### config.mk
export PLATFORM = ihp-sg13g2
export DESIGN_NAME = prog_loader
export DESIGN_NICKNAME = d
export VERILOG_FILES = /design/src/rtl/prog_loader_pkg.sv /design/src/rtl/prog_loader.sv
export SDC_FILE = /design/constraint.sdc
export NUM_CORES = 1
export LEC_CHECK = 0
export ABC_AREA = 1
export BUFFER_PORTS_ARGS = -buffer_cell sg13g2_buf_2
export CAP_MARGIN = 20
export CORE_ASPECT_RATIO = 0.7
export CORE_UTILIZATION = 58
export CTS_CLUSTER_SIZE = 5
export DETAILED_ROUTE_END_ITERATION = 6
export PLACE_DENSITY = 0.86
export SLEW_MARGIN = 20
export SYNTH_ARGS = -nofsm -noshare
export SYNTH_HDL_FRONTEND = slang
export SYNTH_SLANG_ARGS = --single-unit
### constraint.sdc
create_clock -name clk -period 1.9 [get_ports clk]
set_input_delay 0.38 -clock clk [delete_from_list [all_inputs] [get_ports clk]]
set_output_delay 0.38 -clock clk [all_outputs]
set_load 0.02 [all_outputs]
### src/rtl/prog_loader_pkg.sv
// Shared definitions for the program loader: FSM encoding and byte-lane geometry.
// Imported by the loader top so other blocks can decode its state consistently.
package prog_loader_pkg;

   typedef enum logic [1:0] {
      StIdle  = 2'd0,
      StRecv  = 2'd1,
      StWrite = 2'd2,
      StDone  = 2'd3
   } state_e;

   localparam int unsigned NumLanes = 4;
   localparam int unsigned LaneW    = $clog2(NumLanes);

   typedef logic [LaneW-1:0] lane_t;

   localparam lane_t LastLane = lane_t'(NumLanes - 1);

endpackage

### src/rtl/prog_loader.sv
// Streams a little-endian byte image into instruction memory one 32-bit word at a time
// and holds the core in reset until a complete image has been written.
module prog_loader
   import prog_loader_pkg::*;
#(
   parameter int unsigned DEPTH = 64,
   parameter int unsigned CNT_W = 7
) (
   input  logic             clk,
   input  logic             rst_n,
   input  logic             start,
   input  logic [CNT_W-1:0] num_words,
   input  logic             byte_valid,
   input  logic [7:0]       byte_data,
   output logic             byte_ready,
   output logic             imem_we,
   output logic [31:0]      imem_addr,
   output logic [31:0]      imem_wdata,
   output logic             core_rst_n,
   output logic             busy,
   output logic             done,
   output logic             err
);

   localparam int unsigned AddrPad = 32 - CNT_W - LaneW;
   localparam logic [CNT_W-1:0] CntOne = {{(CNT_W-1){1'b0}}, 1'b1};

   state_e           state_q, state_d;
   logic [CNT_W-1:0] num_words_q, num_words_d;
   logic [CNT_W-1:0] word_idx_q, word_idx_d;
   lane_t            byte_cnt_q, byte_cnt_d;
   logic [23:0]      shift_q, shift_d;
   logic [31:0]      addr_q, addr_d;
   logic [31:0]      wdata_q, wdata_d;
   logic             err_q, err_d;
   logic             start_ok;

   assign start_ok = (num_words != '0) && (32'(num_words) <= DEPTH);

   always_comb begin
      state_d     = state_q;
      num_words_d = num_words_q;
      word_idx_d  = word_idx_q;
      byte_cnt_d  = byte_cnt_q;
      shift_d     = shift_q;
      addr_d      = addr_q;
      wdata_d     = wdata_q;
      err_d       = err_q;

      unique case (state_q)
         StIdle, StDone: begin
            if (start) begin
               if (start_ok) begin
                  state_d     = StRecv;
                  err_d       = 1'b0;
                  num_words_d = num_words;
                  word_idx_d  = '0;
                  byte_cnt_d  = '0;
               end else begin
                  err_d = 1'b1;
               end
            end
         end

         StRecv: begin
            if (byte_valid) begin
               byte_cnt_d = byte_cnt_q + lane_t'(1);
               case (byte_cnt_q)
                  2'd0:    shift_d[7:0]   = byte_data;
                  2'd1:    shift_d[15:8]  = byte_data;
                  2'd2:    shift_d[23:16] = byte_data;
                  default: shift_d        = shift_q;
               endcase
               // Output word/address are loaded here so they are stable for the WRITE cycle
               // and hold afterwards while the next word is collected in shift_q.
               if (byte_cnt_q == LastLane) begin
                  state_d    = StWrite;
                  byte_cnt_d = '0;
                  wdata_d    = {byte_data, shift_q};
                  addr_d     = {{AddrPad{1'b0}}, word_idx_q, {LaneW{1'b0}}};
               end
            end
         end

         StWrite: begin
            if (word_idx_q == num_words_q - CntOne) begin
               state_d = StDone;
            end else begin
               state_d    = StRecv;
               word_idx_d = word_idx_q + CntOne;
               byte_cnt_d = '0;
            end
         end

         default: state_d = StIdle;
      endcase
   end

   always_ff @(posedge clk or negedge rst_n) begin
      if (!rst_n) begin
         state_q     <= StIdle;
         num_words_q <= '0;
         word_idx_q  <= '0;
         byte_cnt_q  <= '0;
         shift_q     <= '0;
         addr_q      <= '0;
         wdata_q     <= '0;
         err_q       <= 1'b0;
      end else begin
         state_q     <= state_d;
         num_words_q <= num_words_d;
         word_idx_q  <= word_idx_d;
         byte_cnt_q  <= byte_cnt_d;
         shift_q     <= shift_d;
         addr_q      <= addr_d;
         wdata_q     <= wdata_d;
         err_q       <= err_d;
      end
   end

   assign byte_ready = (state_q == StRecv);
   assign imem_we    = (state_q == StWrite);
   assign busy       = (state_q == StRecv) || (state_q == StWrite);
   assign done       = (state_q == StDone);
   assign core_rst_n = (state_q == StDone);
   assign imem_addr  = addr_q;
   assign imem_wdata = wdata_q;
   assign err        = err_q;

endmodule

Word level (Yosys, flattened, before mapping)
Cells that the tools add are included.
{"block": "totals", "regBits": 82, "input_bits": 19, "out_inout_bits": 70, "elab_cells": 59}
{"block": "op_classes", "addsub": 3, "magnitude_cmp": 1, "eq_ne": 12, "mux": 17, "reduce_logical": 16}
{"cell": "7-bit two-way mux", "count": 3}
{"cell": "2-bit two-way mux", "count": 10}
{"cell": "3-bit AND reduction", "count": 5}
{"cell": "7-bit case mux with 2 select lines", "count": 1}
{"cell": "2-bit case mux with 3 select lines", "count": 2}
{"cell": "4-bit AND reduction", "count": 3}
{"cell": "2-bit == test (second input constant)", "count": 4}
{"cell": "2-bit inequality test (second input constant)", "count": 4}
{"cell": "7-bit by 1-bit adder with 7-bit output (second input constant)", "count": 1}
{"cell": "7-bit == test", "count": 1}
{"cell": "7-bit <= comparator (second input constant)", "count": 1}
{"cell": "7-bit nonzero test", "count": 1}
{"cell": "7-bit by 1-bit subtractor with 7-bit output (second input constant)", "count": 1}
{"cell": "2-bit by 1-bit == test with 1-bit output (second input constant)", "count": 2}
{"cell": "2-bit zero test", "count": 2}
{"cell": "2-bit by 1-bit adder with 2-bit output (second input constant)", "count": 1}
{"cell": "2-bit by 1-bit inequality test with 1-bit output (second input constant)", "count": 1}
{"cell": "2-bit AND reduction", "count": 1}
{"cell": "2-bit nonzero test", "count": 1}
{"cell": "2-bit OR reduction", "count": 1}
{"cell": "1-bit logical AND", "count": 1}
{"cell": "1-bit logical OR", "count": 1}
{"cell": "1-bit two-way mux", "count": 1}

Depth between registers and ports, before layout
Gate-level depths: netlist of run 1.
{"block": "depth", "ltp_word": 5, "ltp_mapped": 13, "ltp_nobuf": 12}

Worst setup path after synthesis of run 1
OpenSTA, ideal clock, no wires.
{"block": "synth_timing", "kind": "input -> register", "from": "input port num_words[0]", "to": "register state_q[1]", "setup_ps": 120, "arrival_time_ps": 1075, "required_time_ps": 1780, "setup_slack_ps": 706, "path_stages": 9, "path_buffers": 0, "path_cell_list": "nor2_1 > nand3_1 > xnor2_1 > nand2_1 > a21oi_1 > inv_1 > nor2b_1 > nor2_1 > nor2b_1"}
{"block": "synth_via", "elab_chain_len": 4, "word_cells_on_any_way": 5, "cone_classes": "order compare: 1; eq/ne: 1; reduce/logical: 3"}
{"element": "start: declaration", "line_no": "prog_loader.sv:12", "source": "input logic [CNT_W-1:0] num_words,"}
{"element": "7-bit <= comparator or 7-bit nonzero test (tied branches)", "line_no": "prog_loader.sv:38", "source": "assign start_ok = (num_words != '0) && (32'(num_words) <= DEPTH);"}
{"element": "1-bit logical AND (*)", "line_no": "prog_loader.sv:38"}
{"element": "2-bit inequality test (no source line) (*)"}
{"element": "4-bit AND reduction (no source line) (*)"}
{"element": "end signal: assignment", "line_no": "prog_loader.sv:101", "source": "state_q <= StIdle;"}
{"element": "end signal: assignment", "line_no": "prog_loader.sv:110", "source": "state_q <= state_d;"}
{"element": "end: declaration", "line_no": "prog_loader.sv:28", "source": "state_e state_q, state_d;"}
Mark *: on every way between the ends. The rest lies on a longest branch, timed or not.
A chain may end at the register's enable or synchronous reset.

Worst setup path in the final report of run 1
{"block": "layout_timing", "from": "register state_q[1]", "to": "register wdata_q[15] (netlist: imem_wdata[15])"}
{"block": "layout_via", "elab_chain_len": 2}
{"element": "2-bit by 1-bit == test with 1-bit output", "line_no": "prog_loader.sv:50", "source": "unique case (state_q)"}
{"element": "3-bit AND reduction (no source line)"}
{"element": "end signal: assignment", "line_no": "prog_loader.sv:116", "source": "wdata_q <= wdata_d;"}
{"element": "end: declaration", "line_no": "prog_loader.sv:34", "source": "logic [31:0] wdata_q, wdata_d;"}
Every way passes these cells.

==> impl_metrics.ini, run 1 <==
[status]
outcome = finished, violations left
violations = max-fanout violations

[grt]
grt_pass1_wl_um = 19200
grtUsageTotal = 0.0839
antenna_found_initial = 0
gr-usage-metal4 = 0.000439
metal2_usage = 0.192
grt_max_degree = 17
metal3_usage = 0.147
grt_pass1_vias = 2936
busiest_layer = Metal2
overflow = 0

[cts]
cts_root_buffer = buf_4
cts_buffer_depth = 2
cts_sinks = 82
cts_resized = 0
clk_pin_slew_ps = 40
worstSkewPairLatency_ps = 340
cts_hold_buf = 0
post-cts-setup-buffers = 0
numCtsBuffers = 17
cts_tree = built
htree_levels = 4

[sta]
finClkSkew_ps = 6.72
rsz0062_at_grt = false
finalMaxSlewViolations = 0
drv_fanout = 1
finalCriticalPeriod_ps = 1520
fin_setup_tns_ps = 0
fmax_ghz = 0.659
tightest_slew_ps = 345
holdWs_ps = 220
hold_viol = 0
relSlewSlack = 0.862
setup_viol = 0
period_share = 0.799

[critical_path]
path_class = flop to flop
start_kind = flop
critPathRequiredTime_ps = 2110
worst_ep_arrival_time_ps = 1730
rr_worst_depth = 9
cp_max_fo = 8
critical_path.endpoint_type = flop

[synthesis]
synth_cell_types = 25
syn_inst = 393
synth_area_leaders = dfrbpq_1, nand2_1, mux2_1
yosysSeqAreaShare = 0.591
yosysTopAreaCellShare = 0.591
syn_area_um2 = 6800
syn_avg_cell_area_um2 = 17.3
synth_warnings = 1
ys_ff_latch = 82
yosys.area.top_type = dfrbpq_1

[detailed_routing]
viasPerCell = 5.55
vias = 2797
avgRoutedWirePerCell_um = 24.6
firstDrtPassIters = 4
ant_nets = 0
drtIter0Drc = 129
drc = 0
wl_um = 12400

[finish]
n_fill_cell = 522
diodes = 0
syn2layout_area_growth_pct = 15.4
layout-drive-gt1-share = 0.185
final_nets = 511
mostFrequentLayoutCells = dfrbpq_1, nand2_1, buf_2
layout_commonest_cell = dfrbpq_1

[floorplan]
nWellTaps = 0
ios = 89
core-area_um2 = 11200
initial_core_util = 0.605
die_h_um = 126
die_w_um = 164
rows = 23
die_area_um2 = 20600

[pwr]
vdd_drop_max_uv = 8400
p_leak_nw = 259
pwr_density_cell_nw_per_um2 = 797
power_w = 0.00625

[placement]
gp_congestion = 0.521
place_hpwl_um = 9680
portBuffers = 63

[min_path]
hold_depth = 3
hold_path_class = input port to flop

[flow_run]
cap_violations = 0
-- layout make-up --
| type | count | area (µm²) | area share |
|---|---|---|---|
| Clock buffer | 17 | 392 | 0.0500 |
| Clock inverter | 14 | 76.2 | 0.00972 |
| Inverter | 39 | 212 | 0.0271 |
| Multi-Input combinational cell | 231 | 2150 | 0.274 |
| Sequential cell | 82 | 4020 | 0.512 |
| Tie cell | 25 | 181 | 0.0231 |
| Timing Repair Buffer | 96 | 813 | 0.104 |
-- power by group --
part	switching [W]	internal [W]
Combinational	0.000900	0.000603
Clock	0.000466	0.000657
Sequential	0.000282	0.00334
Total	0.00165	0.00460
-- worst max-delay path, stage by stage (launching register included) --
cell	delay, ps
dfrbpq_1	190
inv_1	60
nand2_1	80
inv_1	130
nand2_1	110
nor2_1	300
buf_2	210
buf_1	180
nor2_1	60
a21oi_1	60
-- synth_stat cells --
library cell	count
nor2_2	5
mux2_2	1
a21oi_1	26
nand3_1	16
nand4_1	1
dfrbpq_1	82
inv_1	39
and3_1	1
mux2_1	18
buf_8	6
o21ai_1	33
nor2b_1	4
buf_2	4
nor2b_2	1
nand2_2	3
tielo	1
nor3_1	2
xor2_1	1
xnor2_1	7
nor2_1	38
buf_4	2
nor3_2	1
a21oi_2	1
nand2_1	72
buf_1	28
-- worst paths after layout --
kind | start | endpoint | slack (ps)
max reg2reg | state_q[1]$_DFFE_PN0P_ | imem_wdata[15]$_DFFE_PN0P_ | 380
max | state_q[1]$_DFFE_PN0P_ | imem_wdata[15]$_DFFE_PN0P_ | 380
min in group asynchronous | rst_n | imem_wdata[22]$_DFFE_PN0P_ | 280
min reg2reg | shift_q[5]$_DFFE_PN0P_ | shift_q[5]$_DFFE_PN0P_ | 290
max in group asynchronous | rst_n | shift_q[11]$_DFFE_PN0P_ | 1060
min | byte_data[4] | shift_q[12]$_DFFE_PN0P_ | 220
-- cell families (layout without fill, tap and decap cells) --
kind of cell | Yosys count | after routing | synth area share
flip-flops | 82 | 82 | 0.591
other | 1 | 25 | 0.00107
XOR/XNOR | 8 | 8 | 0.0171
AND/OR/NAND/NOR | 144 | 144 | 0.167
multiplexers | 19 | 19 | 0.0510
buffers and inverters | 79 | 166 | 0.0916
AO/OA/AOI/OAI | 60 | 60 | 0.0809
-- stage by stage --
step	area, µm²	utilization	cells	setup WS (ps)
floorplan	6970	-	417	706
global placement	7370	0.657	473	398
finish	7840	0.699	504	382
global route	7840	0.699	504	203
detailed placement	7370	0.657	473	369
CTS	7840	0.699	504	363
-- state kept, by name, indices dropped and copies added (netlist names) --
name,flops
imem_wdata,32
shift_q,24
imem_addr,7
num_words_q,7
word_idx_q,7
byte_cnt_q,2
state_q,2
err,1
-- routing by layer --
layer | vias up | wire [µm]
Metal5 | - | 0
Metal2 | 1256 | 6070
Metal4 | 0 | 380
Metal1 | 1480 | -
Metal3 | 61 | 5960
(Power assumes the default switching activity.)
==> run 2, diff against run 1 <==
--- a/config.mk
+++ b/config.mk
@@ -9,10 +9,10 @@
 export BUFFER_PORTS_ARGS = -buffer_cell sg13g2_buf_2
 export CAP_MARGIN = 20
 export CORE_ASPECT_RATIO = 0.7
-export CORE_UTILIZATION = 58
+export CORE_UTILIZATION = 49
 export CTS_CLUSTER_SIZE = 5
 export DETAILED_ROUTE_END_ITERATION = 6
-export PLACE_DENSITY = 0.86
+export PLACE_DENSITY = 0.78
 export SLEW_MARGIN = 20
 export SYNTH_ARGS = -nofsm -noshare
 export SYNTH_HDL_FRONTEND = slang
==> constraint.sdc (replaced) <==
create_clock -name clk -period 1.3 [get_ports clk]
set_input_delay 0.26 -clock clk [delete_from_list [all_inputs] [get_ports clk]]
set_output_delay 0.26 -clock clk [all_outputs]
set_load 0.02 [all_outputs]
==> run 2 against run 1 <==
  * The flow still finishes with violations (max-fanout violations)
  * Clock-buffer cell count is the same
  * Global-route usage shrank 0.92 points
  * Design area grew 7.2%
  * Via count grew 2.4%
  * Sequential share of layout area shrank 3.4 points
  * Critical path depth grew 2
  * Clock skew grew 1.3 ps
  * Clock power grew 140%
  * Sequential cell count is the same
  * Combinational power grew 53%
  * Die area grew 14%
  * First-iteration DRC count grew 20%
  * Critical endpoint is now byte_cnt_q[1]$_DFFE_PN0P_
  * Largest cell class unchanged
==> impl_metrics.ini, run 2 (synthesis results as in run 1) <==
[critical_path]
critPathRequiredTime_ps = 1470
critical_path.endpoint_type = flop
cp_max_fo = 5
path_class = flop to flop
start_kind = flop
worst_ep_arrival_time_ps = 1400

[grt]
overflow = 0
grt_pass1_vias = 3022
busiest_layer = Metal2
grt_pass1_wl_um = 19700
metal3_usage = 0.132
metal2_usage = 0.171
grt_max_degree = 17
antenna_found_initial = 0
grtUsageTotal = 0.0748
gr-usage-metal4 = 0

[floorplan]
initial_core_util = 0.513
die_h_um = 134
core-area_um2 = 13200
rows = 25
die_w_um = 176
ios = 89
nWellTaps = 0
die_area_um2 = 23500

[cts]
cts_tree = built
worstSkewPairLatency_ps = 290
cts_buffer_depth = 2
cts_sinks = 82
cts_root_buffer = buf_8
numCtsBuffers = 17
cts_hold_buf = 0
clk_pin_slew_ps = 30
htree_levels = 4

[detailed_routing]
drc = 0
wl_um = 12800
avgRoutedWirePerCell_um = 24.5
firstDrtPassIters = 4
viasPerCell = 5.50
drtIter0Drc = 155
ant_nets = 0
vias = 2864

[pwr]
vdd_drop_max_uv = 15700
p_leak_nw = 371
pwr_density_cell_nw_per_um2 = 1220

[flow_run]
cap_violations = 0

[sta]
period_share = 0.949
relSlewSlack = 0.909
fmax_ghz = 0.811
finalCriticalPeriod_ps = 1230
finClkSkew_ps = 8.06
drv_fanout = 1
setup_viol = 0
rsz0062_at_grt = true
finalMaxSlewViolations = 0
tightest_slew_ps = 228
hold_viol = 0

[finish]
final_util = 0.635
largest_register_ff_count = 32
n_fill_cell = 606
layout_commonest_cell = dfrbpq_1
final_nets = 528
diodes = 0
final_area_um2 = 8410
syn2layout_area_growth_pct = 23.7
mostFrequentLayoutCells = dfrbpq_1, nand2_1, buf_2
layout-drive-gt1-share = 0.209

[placement]
place_area_um2 = 7510
place_hpwl_um = 9760
portBuffers = 63
gp_congestion = 0.535

[status]
violations = max-fanout violations
outcome = finished, violations left

[min_path]
hold_path_class = input port to flop
[run 2: final timing paths]
| check | slack, ps | start | depth (start not counted) | end |
|---|---|---|---|---|
| max | 70 | num_words_q[0]$_DFFE_PN0P_ | 11 | byte_cnt_q[1]$_DFFE_PN0P_ |
| min | 140 | byte_data[5] | 3 | shift_q[13]$_DFFE_PN0P_ |
| min reg2reg | 290 | err$_DFFE_PN0P_ | 2 | err$_DFFE_PN0P_ |
| max reg2reg | 70 | num_words_q[0]$_DFFE_PN0P_ | 11 | byte_cnt_q[1]$_DFFE_PN0P_ |
| min in group asynchronous | 210 | rst_n | 1 | imem_wdata[7]$_DFFE_PN0P_ |
| max in group asynchronous | 690 | rst_n | 3 | shift_q[0]$_DFFE_PN0P_ |
[run 2: routing by layer]
layer	routed length, µm	share of wire
Metal5	0	0
Metal4	150	0.012
Metal3	6110	0.48
Metal2	6510	0.51
[run 2: critical path: stages (launching register included)]
cell,delay [ps]
dfrbpq_2,200
nor2_2,80
nand3_1,150
nor2_2,120
nand2_1,70
nand3_1,40
nor2b_2,110
nand2_2,110
buf_1,100
nand2_2,40
nand2_1,50
nand2_1,50
[run 2: metrics by stage]
| step | worst slack [ps] | cells | hold slack [ps] | TNS (ps) | power [W] |
|---|---|---|---|---|---|
| CTS | 26.9 | 517 | 124 | 0 | 0.0103 |
| detailed placement | -14.5 | 486 | 283 | -39.3 | 0.00756 |
| finish | 66.8 | 521 | 139 | 0 | 0.0103 |
| global route | -57.2 | 521 | 127 | -334 | 0.0108 |
| floorplan | 203 | 417 | 268 | 0 | 0.00667 |
| global placement | 64.9 | 486 | 277 | 0 | 0.00746 |
[run 2: power by group]
| part | total [W] | internal, W | switching [W] |
|---|---|---|---|
| clock | 0.00270 | 0.00187 | 0.000825 |
| combinational | 0.00230 | 0.000941 | 0.00136 |
| sequential | 0.00531 | 0.00489 | 0.000414 |
| total | 0.0103 | 0.00771 | 0.00259 |
[run 2: timing repair]
action	CTS	global route
setup endpoints to repair	1	17
gates resized for setup	2	10
setup buffers	0	4
gates cloned	0	0
pin swaps	0	4
[run 2: area by class of cell]
cell class / count / area [µm²] / share of cell area
Clock buffer: 17 / 749 / 0.0891
Clock inverter: 14 / 76.2 / 0.00906
Inverter: 39 / 214 / 0.0255
Multi-Input combinational cell: 231 / 2160 / 0.257
Sequential cell: 82 / 4020 / 0.478
Tie cell: 25 / 181 / 0.0216
Timing Repair Buffer: 113 / 1010 / 0.120
==> run 3, diff against run 2 <==
--- a/config.mk
+++ b/config.mk
@@ -9,10 +9,10 @@
 export BUFFER_PORTS_ARGS = -buffer_cell sg13g2_buf_2
 export CAP_MARGIN = 20
 export CORE_ASPECT_RATIO = 0.7
-export CORE_UTILIZATION = 49
+export CORE_UTILIZATION = 58
 export CTS_CLUSTER_SIZE = 5
 export DETAILED_ROUTE_END_ITERATION = 6
-export PLACE_DENSITY = 0.78
+export PLACE_DENSITY = 0.86
 export SLEW_MARGIN = 20
 export SYNTH_ARGS = -nofsm -noshare
 export SYNTH_HDL_FRONTEND = slang
==> constraint.sdc (replaced) <==
create_clock -name clk -period 1.6 [get_ports clk]
set_input_delay 0.32 -clock clk [delete_from_list [all_inputs] [get_ports clk]]
set_output_delay 0.32 -clock clk [all_outputs]
set_load 0.02 [all_outputs]
==> run 3 against run 2 <==
  * The flow still finishes with violations (max-fanout violations)
  * Cell count shrank 3.6%
  * Critical path type unchanged
  * Clock power shrank 50%
  * Non-clock buffer count shrank 19
  * Wire length shrank 2.6%
  * Setup slack gained 110 ps
  * Design area shrank 6.5%
==> impl_metrics.ini, run 3 (synthesis results as in run 1) <==
[cts]
clk_pin_slew_ps = 30
htree_levels = 4
cts_buffer_depth = 2
worstSkewPairLatency_ps = 340
cts_sinks = 82
cts_tree = built
cts_hold_buf = 0
cts_root_buffer = buf_4
numCtsBuffers = 17
post-cts-setup-buffers = 0

[critical_path]
cp_max_fo = 8
start_kind = flop
worst_ep_arrival_time_ps = 1630
critical_path.endpoint_type = flop
path_class = flop to flop
crit_slowest_cell = dfrbpq_1
cp.buffers_inverters = 5
cpLargestDelayFamily = buffers and inverters
crit_chain = inv_1 > nand2_1 > inv_1 > nand2_1 > nor2_1 > buf_8 > buf_1 > buf_2 > nor2_1 > a21oi_1
slowest_delay_ps = 190
critPathRequiredTime_ps = 1810

[pwr]
power.internal_w = 0.00547
pwr-share-seq = 0.578
p_leak_nw = 268
power.share.combinational = 0.242
p_clk_frac = 0.180
pwr_density_cell_nw_per_um2 = 946
switching_share = 0.265
p_sw_w = 0.00197
vdd_drop_max_uv = 16400
power_w = 0.00744

[sta]
fmax_ghz = 0.704
setup_viol = 0
drv_fanout = 1
hold_viol = 0
period_share = 0.888
rsz0062_at_grt = false
finalMaxSlewViolations = 0
finalCriticalPeriod_ps = 1420
tightest_slew_ps = 237
relSlewSlack = 0.905
fin_setup_tns_ps = 0
finClkSkew_ps = 6.43

[finish]
syn2layout_area_growth_pct = 15.7
mostFrequentLayoutCells = dfrbpq_1, nand2_1, buf_2
n_fill_cell = 489
final_nets = 509
layout-drive-gt1-share = 0.199
largest_register_ff_count = 32
layout_commonest_cell = dfrbpq_1
diodes = 0

[detailed_routing]
avgRoutedWirePerCell_um = 24.8
ant_nets = 0
drc = 0
vias = 2834
wl_um = 12400
metal2Wirelength_um = 6280
routed.top_layer = Metal5
viasPerCell = 5.65
firstDrtPassIters = 4
wl_metal4_um = 293
drtIter0Drc = 171
route.metal3.wl_um = 5870

[flow_run]
cap_violations = 0

[placement]
gp_congestion = 0.522
portBuffers = 63
place_hpwl_um = 9660

[floorplan]
rows = 23
nWellTaps = 0
die_area_um2 = 20600
initial_core_util = 0.605
ios = 89
die_w_um = 164
core-area_um2 = 11200
die_h_um = 126

[status]
violations = max-fanout violations
outcome = finished, violations left

[min_path]
hold_path_class = input port to flop

[grt]
grtUsageTotal = 0.0846
antenna_found_initial = 0
grt_pass1_vias = 2915
grt_pass1_wl_um = 19300
grt_max_degree = 17
overflow = 0
run 3: worst paths after layout:
check | startpoint | cells after the start | slack [ps] | endpoint
worst min register to register | err$_DFFE_PN0P_ | 2 | 290 | err$_DFFE_PN0P_
max in group asynchronous | rst_n | 3 | 930 | imem_wdata[8]$_DFFE_PN0P_
min in group asynchronous | rst_n | 1 | 210 | imem_wdata[2]$_DFFE_PN0P_
worst max register to register | state_q[1]$_DFFE_PN0P_ | 10 | 180 | imem_wdata[29]$_DFFE_PN0P_
worst max-delay path | state_q[1]$_DFFE_PN0P_ | 10 | 180 | imem_wdata[29]$_DFFE_PN0P_
worst min-delay path | byte_data[6] | 3 | 160 | shift_q[14]$_DFFE_PN0P_
run 3: what timing repair did:
action                                  CTS  global route
endpoints found under the setup margin    0             4
endpoints found under the hold margin     0             0
gates resized for setup                   0             3
run 3: power by group through the flow:
| stage | combinational, W | clock (W) | sequential (W) |
|---|---|---|---|
| after floorplan | 0.000963 | 0 | 0.00446 |
| after global placement | 0.00172 | 0 | 0.00430 |
| after detailed placement | 0.00179 | 0 | 0.00432 |
| after CTS | 0.00181 | 0.00135 | 0.00430 |
| after global routing | 0.00201 | 0.00144 | 0.00437 |
| final | 0.00180 | 0.00134 | 0.00430 |
run 3: metrics by stage:
stage | worst slack [ps] | util | cell area, µm² | std cells | hold WS, ps
after global placement | 207 | 0.658 | 7390 | 471 | 279
after global routing | 37.6 | 0.700 | 7860 | 502 | 133
final | 180 | 0.700 | 7860 | 502 | 155
after detailed placement | 155 | 0.658 | 7390 | 471 | 283
after CTS | 96.7 | 0.700 | 7850 | 502 | 144
after floorplan | 466 | - | 6970 | 417 | 268
run 3: worst min-delay path, cell delays in order:
cell and delay, ps:
buf_2 60, nand2_1 40, o21ai_1 40
run 3: layout make-up:
class	instances	area (µm²)	share of cell area
sequential	82	4020	0.511
multi-input combinational	231	2150	0.274
timing repair buffer	94	829	0.105
clock buffer	17	392	0.0498
inverter	39	212	0.0270
tie	25	181	0.0231
clock inverter	14	76.2	0.00969
run 3: layer usage:
| metal | vias to the layer above | track usage |
|---|---|---|
| Metal5 | - | 0 |
| Metal4 | 2 | 0 |
| Metal3 | 65 | 0.144 |
| Metal2 | 1289 | 0.199 |
| Metal1 | 1478 | - |
